--- src/rtl/piano_uart_pkg.sv ---
// Shared constants and types for the key-press -> UART transmit path.
package piano_uart_pkg;

    localparam int   FRAME_W   = 10;
    localparam logic START_BIT = 1'b0;
    localparam logic STOP_BIT  = 1'b1;

    typedef enum logic {
        IDLE,
        SHIFT
    } tx_state_t;

    function automatic int clks_per_bit(input int clk_hz, input int baud);
        return clk_hz / baud;
    endfunction

endpackage

--- src/rtl/uart_fifo.sv ---
// Synchronous frame FIFO; pointers wrap naturally because DEPTH is a power of two.
module uart_fifo #(
    parameter int  WIDTH = 10,
    parameter int  DEPTH = 4,
    localparam int PTR_W = $clog2(DEPTH),
    localparam int CNT_W = $clog2(DEPTH + 1)
) (
    input  logic             clk,
    input  logic             reset,
    input  logic             push,
    input  logic             pop,
    input  logic [WIDTH-1:0] din,
    output logic [WIDTH-1:0] dout,
    output logic [CNT_W-1:0] count,
    output logic             full,
    output logic             empty
);

    logic [WIDTH-1:0] mem [DEPTH];
    logic [PTR_W-1:0] wr_ptr;
    logic [PTR_W-1:0] rd_ptr;

    always_ff @(posedge clk) begin
        if (push) begin
            mem[wr_ptr] <= din;
        end
    end

    always_ff @(posedge clk) begin
        if (reset) begin
            wr_ptr <= '0;
            rd_ptr <= '0;
            count  <= '0;
        end else begin
            if (push) begin
                wr_ptr <= wr_ptr + 1'b1;
            end
            if (pop) begin
                rd_ptr <= rd_ptr + 1'b1;
            end
            case ({push, pop})
                2'b10:   count <= count + 1'b1;
                2'b01:   count <= count - 1'b1;
                default: count <= count;
            endcase
        end
    end

    assign dout  = mem[rd_ptr];
    assign full  = (count == CNT_W'(DEPTH));
    assign empty = (count == '0);

endmodule

--- src/rtl/uart_frame_tx.sv ---
// Buffers pre-framed words and shifts them out LSB-first on a UART TX line.
//   state | meaning
//   IDLE  | line high; loads the FIFO head into the shifter when one is queued
//   SHIFT | drives shreg[0], advancing one bit every CLKS_PER_BIT cycles
module uart_frame_tx #(
    parameter int CLK_HZ     = 50_000_000,
    parameter int BAUD       = 115_200,
    parameter int FIFO_DEPTH = 4,
    parameter int FRAME_W    = piano_uart_pkg::FRAME_W
) (
    input  logic               clk,
    input  logic               reset,
    input  logic [FRAME_W-1:0] inputData,
    input  logic               ivalid,
    output logic               iready,
    output logic               txd,
    output logic               busy,
    output logic               frame_err
);
    import piano_uart_pkg::*;

    localparam int CLKS_PER_BIT = clks_per_bit(CLK_HZ, BAUD);
    localparam int CNT_W        = $clog2(CLKS_PER_BIT);
    localparam int IDX_W        = $clog2(FRAME_W);
    localparam int FCNT_W       = $clog2(FIFO_DEPTH + 1);

    tx_state_t          state;
    logic [FRAME_W-1:0] shreg;
    logic [CNT_W-1:0]   baud_cnt;
    logic [IDX_W-1:0]   bit_idx;

    logic               xfer;
    logic               frame_ok;
    logic               push;
    logic               pop;
    logic [FRAME_W-1:0] fifo_dout;
    logic [FCNT_W-1:0]  fifo_count;
    logic               fifo_full;
    logic               fifo_empty;

    assign xfer     = ivalid && iready;
    assign frame_ok = (inputData[0] == START_BIT) && (inputData[FRAME_W-1] == STOP_BIT);
    assign push     = xfer && frame_ok;
    assign pop      = (state == IDLE) && !fifo_empty;

    // Full flag comes straight off the registered count, so no path from ivalid.
    assign iready   = !fifo_full;
    assign busy     = (state != IDLE) || (fifo_count != '0);

    uart_fifo #(
        .WIDTH (FRAME_W),
        .DEPTH (FIFO_DEPTH)
    ) u_fifo (
        .clk   (clk),
        .reset (reset),
        .push  (push),
        .pop   (pop),
        .din   (inputData),
        .dout  (fifo_dout),
        .count (fifo_count),
        .full  (fifo_full),
        .empty (fifo_empty)
    );

    always_ff @(posedge clk) begin
        if (reset) begin
            state     <= IDLE;
            shreg     <= '0;
            baud_cnt  <= '0;
            bit_idx   <= '0;
            txd       <= 1'b1;
            frame_err <= 1'b0;
        end else begin
            frame_err <= xfer && !frame_ok;
            case (state)
                IDLE: begin
                    txd <= 1'b1;
                    if (!fifo_empty) begin
                        shreg    <= fifo_dout;
                        bit_idx  <= '0;
                        baud_cnt <= '0;
                        state    <= SHIFT;
                    end
                end
                SHIFT: begin
                    txd <= shreg[0];
                    if (baud_cnt == CNT_W'(CLKS_PER_BIT - 1)) begin
                        baud_cnt <= '0;
                        shreg    <= shreg >> 1;
                        if (bit_idx == IDX_W'(FRAME_W - 1)) begin
                            state <= IDLE;
                        end else begin
                            bit_idx <= bit_idx + 1'b1;
                        end
                    end else begin
                        baud_cnt <= baud_cnt + 1'b1;
                    end
                end
                default: state <= IDLE;
            endcase
        end
    end

endmodule

--- config.mk ---
export PLATFORM = asap7
export DESIGN_NAME = uart_frame_tx
export DESIGN_NICKNAME = d
export VERILOG_FILES = /design/src/rtl/piano_uart_pkg.sv /design/src/rtl/uart_fifo.sv /design/src/rtl/uart_frame_tx.sv
export SDC_FILE = /design/constraint.sdc
export NUM_CORES = 1
export LEC_CHECK = 0
export BUFFER_PORTS_ARGS = -buffer_cell BUFx2_ASAP7_75t_R
export CAP_MARGIN = 20
export CORE_ASPECT_RATIO = 1.4
export CORE_MARGIN = 0.5
export CORE_UTILIZATION = 60
export CORNER = TC
export DETAILED_ROUTE_END_ITERATION = 7
export PLACE_DENSITY = 0.83
export SLEW_MARGIN = 15
export SYNTH_ARGS = -nofsm -noshare
export SYNTH_HDL_FRONTEND = slang
export SYNTH_SLANG_ARGS = --single-unit
export TNS_END_PERCENT = 30
--- constraint.sdc ---
# times in ps, capacitances in fF
create_clock -name clk -period 650 [get_ports clk]
set_clock_uncertainty 10 [all_clocks]
set_input_delay 32.5 -clock clk [delete_from_list [all_inputs] [get_ports clk]]
set_output_delay 32.5 -clock clk [all_outputs]
set_load 5 [all_outputs]
==> flow_summary_export.csv, run 1 <==
group,metric,value,unit
critical_path,end_kind,"output port",
clock_tree,post-cts-setup-buffers,0,
critical_path,crit_path_top_delay_cell,"DFFHQNx1",
power_and_ir_drop,seqPwrFrac,0.431,
sta,max_freq,2.84,GHz
final_layout,nets,436,
sta,final_max_slew_viol_count,0,
clock_tree,clk_pin_slew_worst_paths,24,ps
critical_path,worst-path-buf-inv,2,
placed_design,place.detailed.hpwl,503,µm
routing,drt_iter0_drc,36,
power_and_ir_drop,p_leak,0.0473,µW
critical_path,crit_fanout,17,
final_layout,areaGrowthSynthToFinish,10.3,%
routing,wire_per_inst,1.52,µm
sta,worst_pin_slew,176,ps
worst_hold_path,hp-class,"input port to flip-flop",
synthesis,synth_nets,406,
synthesis,synth_common_cells,"75 x DFFHQNx1, 62 x NAND2x1, 42 x INVx1",
power_and_ir_drop,swShare,0.329,
critical_path,start_kind,"flip-flop",
clock_tree,clock-sinks,75,
grt,grt_pass1_vias,3107,
synthesis,synth_seq_cells,75,
routing,dr_wl_m4,36,µm
power_and_ir_drop,peakVddDrop,2.69,mV
die,rows,40,
sta,fin_crit_sh,0.542,
synthesis,synth_area_per_cell,0.130,µm²
die,num_io_pins,17,
power_and_ir_drop,power.internal,331,µW
critical_path,path_class,"flip-flop to output port",
synthesis,async_flop_share,0,
routing,routed_wl,770,µm
die,coreArea,83.4,µm²
clock_tree,cts_buffers,9,
synthesis,yosysWarnings,1,
grt,grt_overflow_total,0,
die,initial_core_util,0.613,
placed_design,port_buffers,16,
routing,drt-m2-wl,303,µm
final_layout,insertedDiodeCount,0,
final_layout,stdcell_count,508,
clock_tree,cts_tree,"done",
power_and_ir_drop,clockPowerShare,0.207,
synthesis,netlist_area,51.1,µm²
grt,grt.busiest_layer,"M2",
placed_design,dpl.cell_count,466,
synthesis,synth_area_leader_cell,"DFFHQNx1",
grt,globalRoutem4Util,0.0245,
sta,timing.setup.tns,0,ps
power_and_ir_drop,p_comb_frac,0.361,
power_and_ir_drop,p_switching,162,µW
synthesis,yosysSeqAreaShare,0.428,
critical_path,crit_arrival,310,ps
critical_path,max_stage_delay,107,ps
die,die_area,105,µm²
grt,grt_pass1_wl,1.30,mm
synthesis,yosys.cell_count.top_type,"DFFHQNx1",
routing,wl_m3,405,µm
grt,grt.total_usage,0.0979,
critical_path,critical_path.top_delay_family,"flip-flops",
die,die_w,8.80,µm
critical_path,crit_chain,"AND4x1, INVx5, BUFx2",
clock_tree,htreeDepth,3,
routing,viasPerCell,6.60,
routing,drc,0,
placed_design,gp_routability_congestion,0.530,
sta,slew-limit-headroom,0.449,
synthesis,synth_area_leaders,"DFFHQNx1 43%, NAND2x1 11%, OA21x2 5.2%, OA211x2 5.0%, NOR2x1 4.1%",
sta,min_period,353,ps
synthesis,synthDistinctLibCells,35,
die,fp.dieH,11.9,µm
final_layout,drive_above_1_share,0.322,
sta,setup_violations,0,
grt,grt_max_degree,41,
critical_path,required,608,ps
clock_tree,cts_root_buffer,"BUFx4",
clock_tree,clk_latency,63,ps
clock_tree,clockBufferDepth,2,
synthesis,synth_top_area_share,0.428,
grt,grtUsagem3,0.205,
job,drv_cap,0,
grt,grtUsagem2,0.206,
final_layout,utilization,0.676,
sta,rsz0062_at_grt,"false",
synthesis,syn-instance-count,393,
synthesis,yosys_most_used_dff,"DFFHQNx1",
routing,dr.pass1.iters,4,
power_and_ir_drop,power_density,8740,nW/µm²
final_layout,fillerInstances,439,
sta,finalHoldViolations,0,
routing,drtAntennaViolNets,0,
routing,num_vias,3355,
run_status,status,"finished clean",
[logic make-up (layout without fill, tap and decap cells)]
kind of cell              Yosys count  after routing  synth area share
and+or+nand+nor                   156            156             0.285
AOI/OAI and AO/OA                  88             88             0.187
DFF                                75             75             0.428
buffers and inverters              69            104            0.0841
xor gates and xnor gates            5              5            0.0160
[layout by cell type, fill, tap and decap left out, types with 2 or more instances in the layout]
cell       n
AND3x1     9
NAND3x1    2
BUFx4      9
AO32x1    11
BUFx4f     2
AOI211x1   2
XOR2x2     2
NAND2x1   62
DFFHQNx1  75
OR4x1      9
NOR2x1    24
BUFx2     43
AND4x1     5
OAI21x1    3
INVx1     42
OR3x1     17
OR2x2      8
INVx3      3
OA21x2    26
OA211x2   22
XNOR2x2    2
NOR2x2     2
AOI21x1    4
AO21x1    18
OR5x1      4
AND2x2    10
[worst paths after layout]
path                                            startpoint                          to  slack, ps  depth (start not counted)
worst min-delay path                          inputData[9]        frame_err$_SDFF_PP0_          3                          4
worst max-delay path                      state$_SDFF_PP0_                        busy        297                          3
worst max register to register            state$_SDFF_PP0_     bit_idx[0]$_SDFFE_PP0P_        297                          5
worst min register to register  u_fifo.mem[3][9]$_DFFE_PP_  u_fifo.mem[3][9]$_DFFE_PP_         42                          1
[power by group through the flow]
stage               clock [µW]  combinational [µW]  sequential (µW)
floorplan                    0                 176              209
global placement             0                 173              218
detailed placement           0                 175              218
CTS                        103                 177              213
global route               107                 187              215
finish                     102                 178              213
[state kept, by name (all words and copies together) (netlist names), named ones only]
signal         count
state              1
u_fifo.count       3
bit_idx            4
txd                1
shreg             10
baud_cnt           9
u_fifo.wr_ptr      2
u_fifo.rd_ptr      2
u_fifo.mem        40
frame_err          1
[worst min-delay path, stage by stage]
cell	delay (ps)
BUFx2	17
NAND2x1	9
AND4x1	16
BUFx2	17
[layout make-up]
cell class	instances	area, µm²	share of cell area
Clock inverter	2	0.146	0.00259
Clock buffer	14	1.87	0.0331
Tap cell	80	2.33	0.0414
Timing Repair Buffer	43	3.15	0.0559
Inverter	45	2.07	0.0367
Sequential cell	75	21.9	0.388
Multi-Input combinational cell	249	24.9	0.442
[stage by stage]
step / setup WS, ps / total power [µW] / hold slack (ps) / area [µm²]
2_1_floorplan: 386 / 386 / 24.6 / 51.1
6_report: 297 / 493 / 2.90 / 56.4
3_3_place_gp: 308 / 391 / 40.9 / 52.5
5_1_grt: 285 / 509 / 0.776 / 56.4
3_5_place_dp: 304 / 393 / 41.3 / 52.5
4_1_cts: 297 / 493 / 0.0530 / 55.8
[metal layers]
layer / up-vias / part of all wire
M1: 1382 / -
M4: 23 / 0.047
M2: 1825 / 0.39
M7: - / 0
M5: 0 / 0.031
M3: 125 / 0.53
M6: 0 / 0
[what timing repair did]
item / in CTS / in global routing
hold buffers: 18 / 8
hold endpoints to repair: 33 / 24
resized for setup: 0 / 0
endpoints found under the setup margin: 0 / 0
Power figures use the tool's default switching activity.
==> inputs of run 2 (changes only) <==
clock period = 360 ps   (was 650 ps; I/O delays follow)
==> flow_summary_export.csv, run 2 (synthesis results as in run 1) <==
group,metric,value,unit
sta,worst_pin_slew,118,ps
sta,finalHoldViolations,0,
final_layout,insertedDiodeCount,0,
routing,num_vias,3325,
die,fp.dieH,11.9,µm
routing,routed_wl,775,µm
die,num_io_pins,17,
final_layout,top_regs,"u_fifo.mem (40), shreg (10), baud_cnt (9)",
sta,setup_violations,0,
critical_path,crit_arrival,340,ps
power_and_ir_drop,power_density,15500,nW/µm²
grt,grt.total_usage,0.0978,
grt,grt_pass1_wl,1.30,mm
critical_path,reg2reg_depth,5,
sta,setup_slack,58.7,ps
job,drv_cap,0,
clock_tree,cts_resized,0,
final_layout,layout.cells.most_common_list,"75 x DFFHQNx1, 62 x NAND2x1, 42 x INVx1, 39 x BUFx2, 26 x OA21x2",
worst_hold_path,hp-class,"input port to flip-flop",
routing,viasPerCell,6.51,
sta,max_freq,3.32,GHz
run_status,status,"finished clean",
die,rows,40,
clock_tree,clockBufferDepth,2,
sta,fin_crit_sh,0.837,
placed_design,place.detailed.hpwl,519,µm
power_and_ir_drop,peakVddDrop,4.14,mV
final_layout,final_common_cell,"DFFHQNx1",
routing,wl_m3,417,µm
grt,grt_pass1_vias,3115,
sta,holdWs,1.96,ps
routing,drt-m2-wl,307,µm
sta,timing.setup.tns,0,ps
clock_tree,clock-sinks,75,
sta,rsz0062_at_grt,"false",
die,die_area,105,µm²
critical_path,required,399,ps
final_layout,drive_above_1_share,0.327,
clock_tree,cts_root_buffer,"BUFx4",
die,die_w,8.80,µm
placed_design,port_buffers,16,
routing,drt_iter0_drc,46,
clock_tree,cts_tree,"done",
power_and_ir_drop,p_leak,0.0477,µW
clock_tree,cts_buffers,9,
clock_tree,clk_pin_slew_worst_paths,24,ps
clock_tree,htreeDepth,3,
die,initial_core_util,0.613,
routing,dr.pass1.iters,4,
critical_path,start_kind,"flip-flop",
critical_path,end_kind,"flip-flop",
placed_design,pre_cts_ws,62.3,ps
routing,wire_per_inst,1.52,µm
clock_tree,clk_latency,63,ps
grt,grt_max_degree,41,
sta,final_max_slew_viol_count,0,
critical_path,crit_fanout,15,
placed_design,gp_routability_congestion,0.547,
grt,grt_overflow_total,0,
sta,slew-limit-headroom,0.631,
routing,drc,0,
final_layout,areaGrowthSynthToFinish,10.4,%
final_layout,regMostFlops,"u_fifo.mem",
final_layout,nets,439,
final_layout,largest_reg_flops,40,
sta,min_period,301,ps
worst_hold_path,hold-path-cell-count,4,
routing,dr_wl_m4,37,µm
critical_path,path_class,"flip-flop to flip-flop",
die,coreArea,83.4,µm²
routing,drtAntennaViolNets,0,
## run 2: final timing paths
| path | from | slack (ps) | end |
|---|---|---|---|
| worst max-delay path | u_fifo.count[1]$_SDFFE_PP0P_ | 59 | bit_idx[1]$_SDFFE_PP0P_ |
| worst min-delay path | inputData[5] | 2 | u_fifo.mem[0][5]$_DFFE_PP_ |
| worst max register to register | u_fifo.count[1]$_SDFFE_PP0P_ | 59 | bit_idx[1]$_SDFFE_PP0P_ |
| worst min register to register | u_fifo.mem[3][9]$_DFFE_PP_ | 42 | u_fifo.mem[3][9]$_DFFE_PP_ |
## run 2: final cells by class
type                    instances  area (µm²)
flip-flops and latches         75        21.9
well taps                      80        2.33
repair buffers                 46        3.47
fillers                       429        27.0
clock buffers                  13        1.52
multi-input cells             249        24.9
inverters                      45        2.07
clock inverters                 3       0.219
## run 2: layer usage
metal  GRT usage  vias up  share of wire
M1             -     1387              -
M2         0.199     1801           0.40
M3         0.217      120           0.54
M4        0.0202       17          0.048
M5        0.0385        0          0.017
M6             0        0              0
M7             0        -              0
## run 2: what timing repair did
item	4_1_cts	5_1_grt
setup endpoints to repair	0	0
setup buffers	0	0
endpoints found under the hold margin	38	0
hold buffers	22	0
## run 2: through the flow
stage | util | instance area (µm²) | total power [µW] | instances
6_report | 0.677 | 56.4 | 874 | 511
3_3_place_gp | 0.637 | 53.1 | 711 | 473
4_1_cts | 0.677 | 56.4 | 875 | 511
3_5_place_dp | 0.637 | 53.1 | 715 | 473
2_1_floorplan | - | 51.1 | 697 | 393
5_1_grt | 0.677 | 56.4 | 901 | 511
## run 2: critical path, stage by stage (launching register included)
cell and delay (ps):
DFFHQNx1 80, AND4x1 60, INVx5 21, OAI21x1 38, OR5x1 58, NAND3x1 18
## run 2: report_power, final
| group | internal [µW] | switching, µW |
|---|---|---|
| combinational | 169 | 162 |
| clock | 79.2 | 85.5 |
| sequential | 331 | 46.8 |
==> inputs of run 3 (changes only) <==
CORE_UTILIZATION = 55   (was 60)
PLACE_DENSITY = 0.8   (was 0.83)
clock period = 250 ps   (was 360 ps; I/O delays follow)
==> flow_summary_export.csv, run 3 (synthesis results as in run 1) <==
group,metric,value,unit
sta,holdWs,5.09,ps
die,die_w,9.15,µm
power_and_ir_drop,p_switching,449,µW
critical_path,end_kind,"flip-flop",
grt,grt_max_degree,22,
critical_path,start_kind,"flip-flop",
clock_tree,cts_buffers,9,
routing,drtAntennaViolNets,0,
grt,globalRoutem4Util,0.0272,
power_and_ir_drop,peakVddDrop,6.34,mV
critical_path,max_stage_delay,57,ps
sta,slew-limit-headroom,0.808,
sta,rsz0062_at_grt,"true",
routing,wire_per_inst,1.52,µm
critical_path,crit_arrival,308,ps
sta,final_max_slew_viol_count,0,
final_layout,largest_reg_flops,40,
placed_design,gp_routability_congestion,0.551,
power_and_ir_drop,p_leak,0.0567,µW
routing,drt_iter0_drc,87,
routing,viasPerCell,6.36,
critical_path,crit_path_top_delay_cell,"DFFHQNx1",
run_status,failed_checks,"setup timing",
routing,dr.pass1.iters,3,
placed_design,place.detailed.hpwl,563,µm
final_layout,top_regs,"u_fifo.mem (40), shreg (10), baud_cnt (9)",
clock_tree,cts_root_buffer,"BUFx4",
power_and_ir_drop,swShare,0.325,
clock_tree,clockBufferDepth,2,
job,drv_cap,0,
critical_path,critical_path.top_delay_family,"simple AND/OR/NAND/NOR gates",
routing,drc,0,
die,die_area,113,µm²
power_and_ir_drop,power,1380,µW
grt,grtUsagem2,0.189,
die,initial_core_util,0.557,
critical_path,worst-path-buf-inv,3,
critical_path,crit_fanout,5,
power_and_ir_drop,power_density,22500,nW/µm²
grt,grt.busiest_layer,"M3",
routing,num_vias,3556,
final_layout,layout.cells.most_common_list,"75 x DFFHQNx1, 61 x NAND2x1, 47 x BUFx2, 41 x INVx1, 32 x BUFx3",
routing,routed_wl,851,µm
die,fp.dieH,12.4,µm
final_layout,final_common_cell,"DFFHQNx1",
clock_tree,htreeDepth,3,
clock_tree,clock-sinks,75,
sta,finalHoldViolations,0,
placed_design,pre_cts_ws,-6.25,ps
final_layout,nets,483,
power_and_ir_drop,seqPwrFrac,0.383,
final_layout,insertedDiodeCount,0,
die,num_io_pins,17,
grt,grt_pass1_wl,1.41,mm
die,rows,42,
grt,grtUsagem3,0.217,
power_and_ir_drop,clockPowerShare,0.200,
power_and_ir_drop,power.internal,933,µW
clock_tree,clk_latency,64,ps
sta,worst_pin_slew,61.4,ps
grt,grt_pass1_vias,3473,
critical_path,path_class,"flip-flop to flip-flop",
clock_tree,cts_tree,"done",
clock_tree,clk_pin_slew_worst_paths,25,ps
final_layout,areaGrowthSynthToFinish,20.1,%
sta,setup_violations,15,
power_and_ir_drop,p_comb_frac,0.417,
sta,fin_crit_sh,1.03,
critical_path,required,300,ps
grt,grt.total_usage,0.0958,
sta,max_freq,3.88,GHz
run_status,status,"finished, violations left",
grt,grt_overflow_total,0,
worst_hold_path,hp-class,"input port to flip-flop",
die,coreArea,91.9,µm²
sta,min_period,258,ps
final_layout,regMostFlops,"u_fifo.mem",
final_layout,utilization,0.668,
final_layout,drive_above_1_share,0.396,
critical_path,crit_chain,"BUFx3, NAND2x2, NOR2x2, OR4x2, BUFx3, BUFx3, OA21x2",
critical_path,cpMostUsedCell,"BUFx3",
sta,setup_slack,-7.54,ps
placed_design,port_buffers,16,
## run 3: worst register-to-register path, stage by stage (launching register included)
cell and delay (ps):
DFFHQNx1 57, BUFx3 26, NAND2x2 14, NOR2x2 18, OR4x2 54, BUFx3 30
BUFx3 21, OA21x2 23
## run 3: worst paths after layout
check                                from                         end  slack (ps)  depth (start not counted)
max          u_fifo.count[0]$_SDFFE_PP0P_  u_fifo.mem[3][8]$_DFFE_PP_          -8                          7
max reg2reg  u_fifo.count[0]$_SDFFE_PP0P_  u_fifo.mem[3][8]$_DFFE_PP_          -8                          7
min reg2reg    u_fifo.mem[3][9]$_DFFE_PP_  u_fifo.mem[3][9]$_DFFE_PP_          41                          1
min                                 reset     bit_idx[1]$_SDFFE_PP0P_           5                          6
## run 3: metrics by stage
stage	instances	TNS, ps	area, µm²
after floorplan	393	-93.9	51.3
after global placement	504	-11.4	56.0
after detailed placement	504	-26.2	56.0
after CTS	555	-32.7	60.8
after global routing	559	-277	61.4
final	559	-61.4	61.4
## run 3: area by class of cell
| cell class | count | area (µm²) |
|---|---|---|
| sequential | 75 | 21.9 |
| tap | 84 | 2.45 |
| clock buffer | 12 | 1.76 |
| multi-input combinational | 249 | 25.0 |
| timing repair buffer | 90 | 7.83 |
| clock inverter | 4 | 0.321 |
| inverter | 45 | 2.13 |
| fill | 447 | 30.5 |
## run 3: repair_timing
| action | 4_1_cts | 5_1_grt |
|---|---|---|
| resized for setup | 5 | 9 |
| hold buffers | 32 | 0 |
| gates cloned | 0 | 3 |
| setup buffers | 3 | 1 |
| setup endpoints to repair | 15 | 44 |
| pin swaps | 4 | 11 |
| endpoints found under the hold margin | 58 | 0 |
## run 3: power by group through the flow
stage	logic, µW	clock network, µW	registers [µW]
finish	577	276	530
global route	602	287	535
CTS	567	277	530
detailed placement	538	0	549
global placement	532	0	548
floorplan	460	0	545
## run 3: layer usage
| metal | wire length [µm] | up-vias |
|---|---|---|
| M1 | - | 1475 |
| M2 | 316 | 1928 |
| M3 | 470 | 130 |
| M4 | 46 | 23 |
| M5 | 17 | 0 |
| M6 | 0 | 0 |
| M7 | 0 | - |
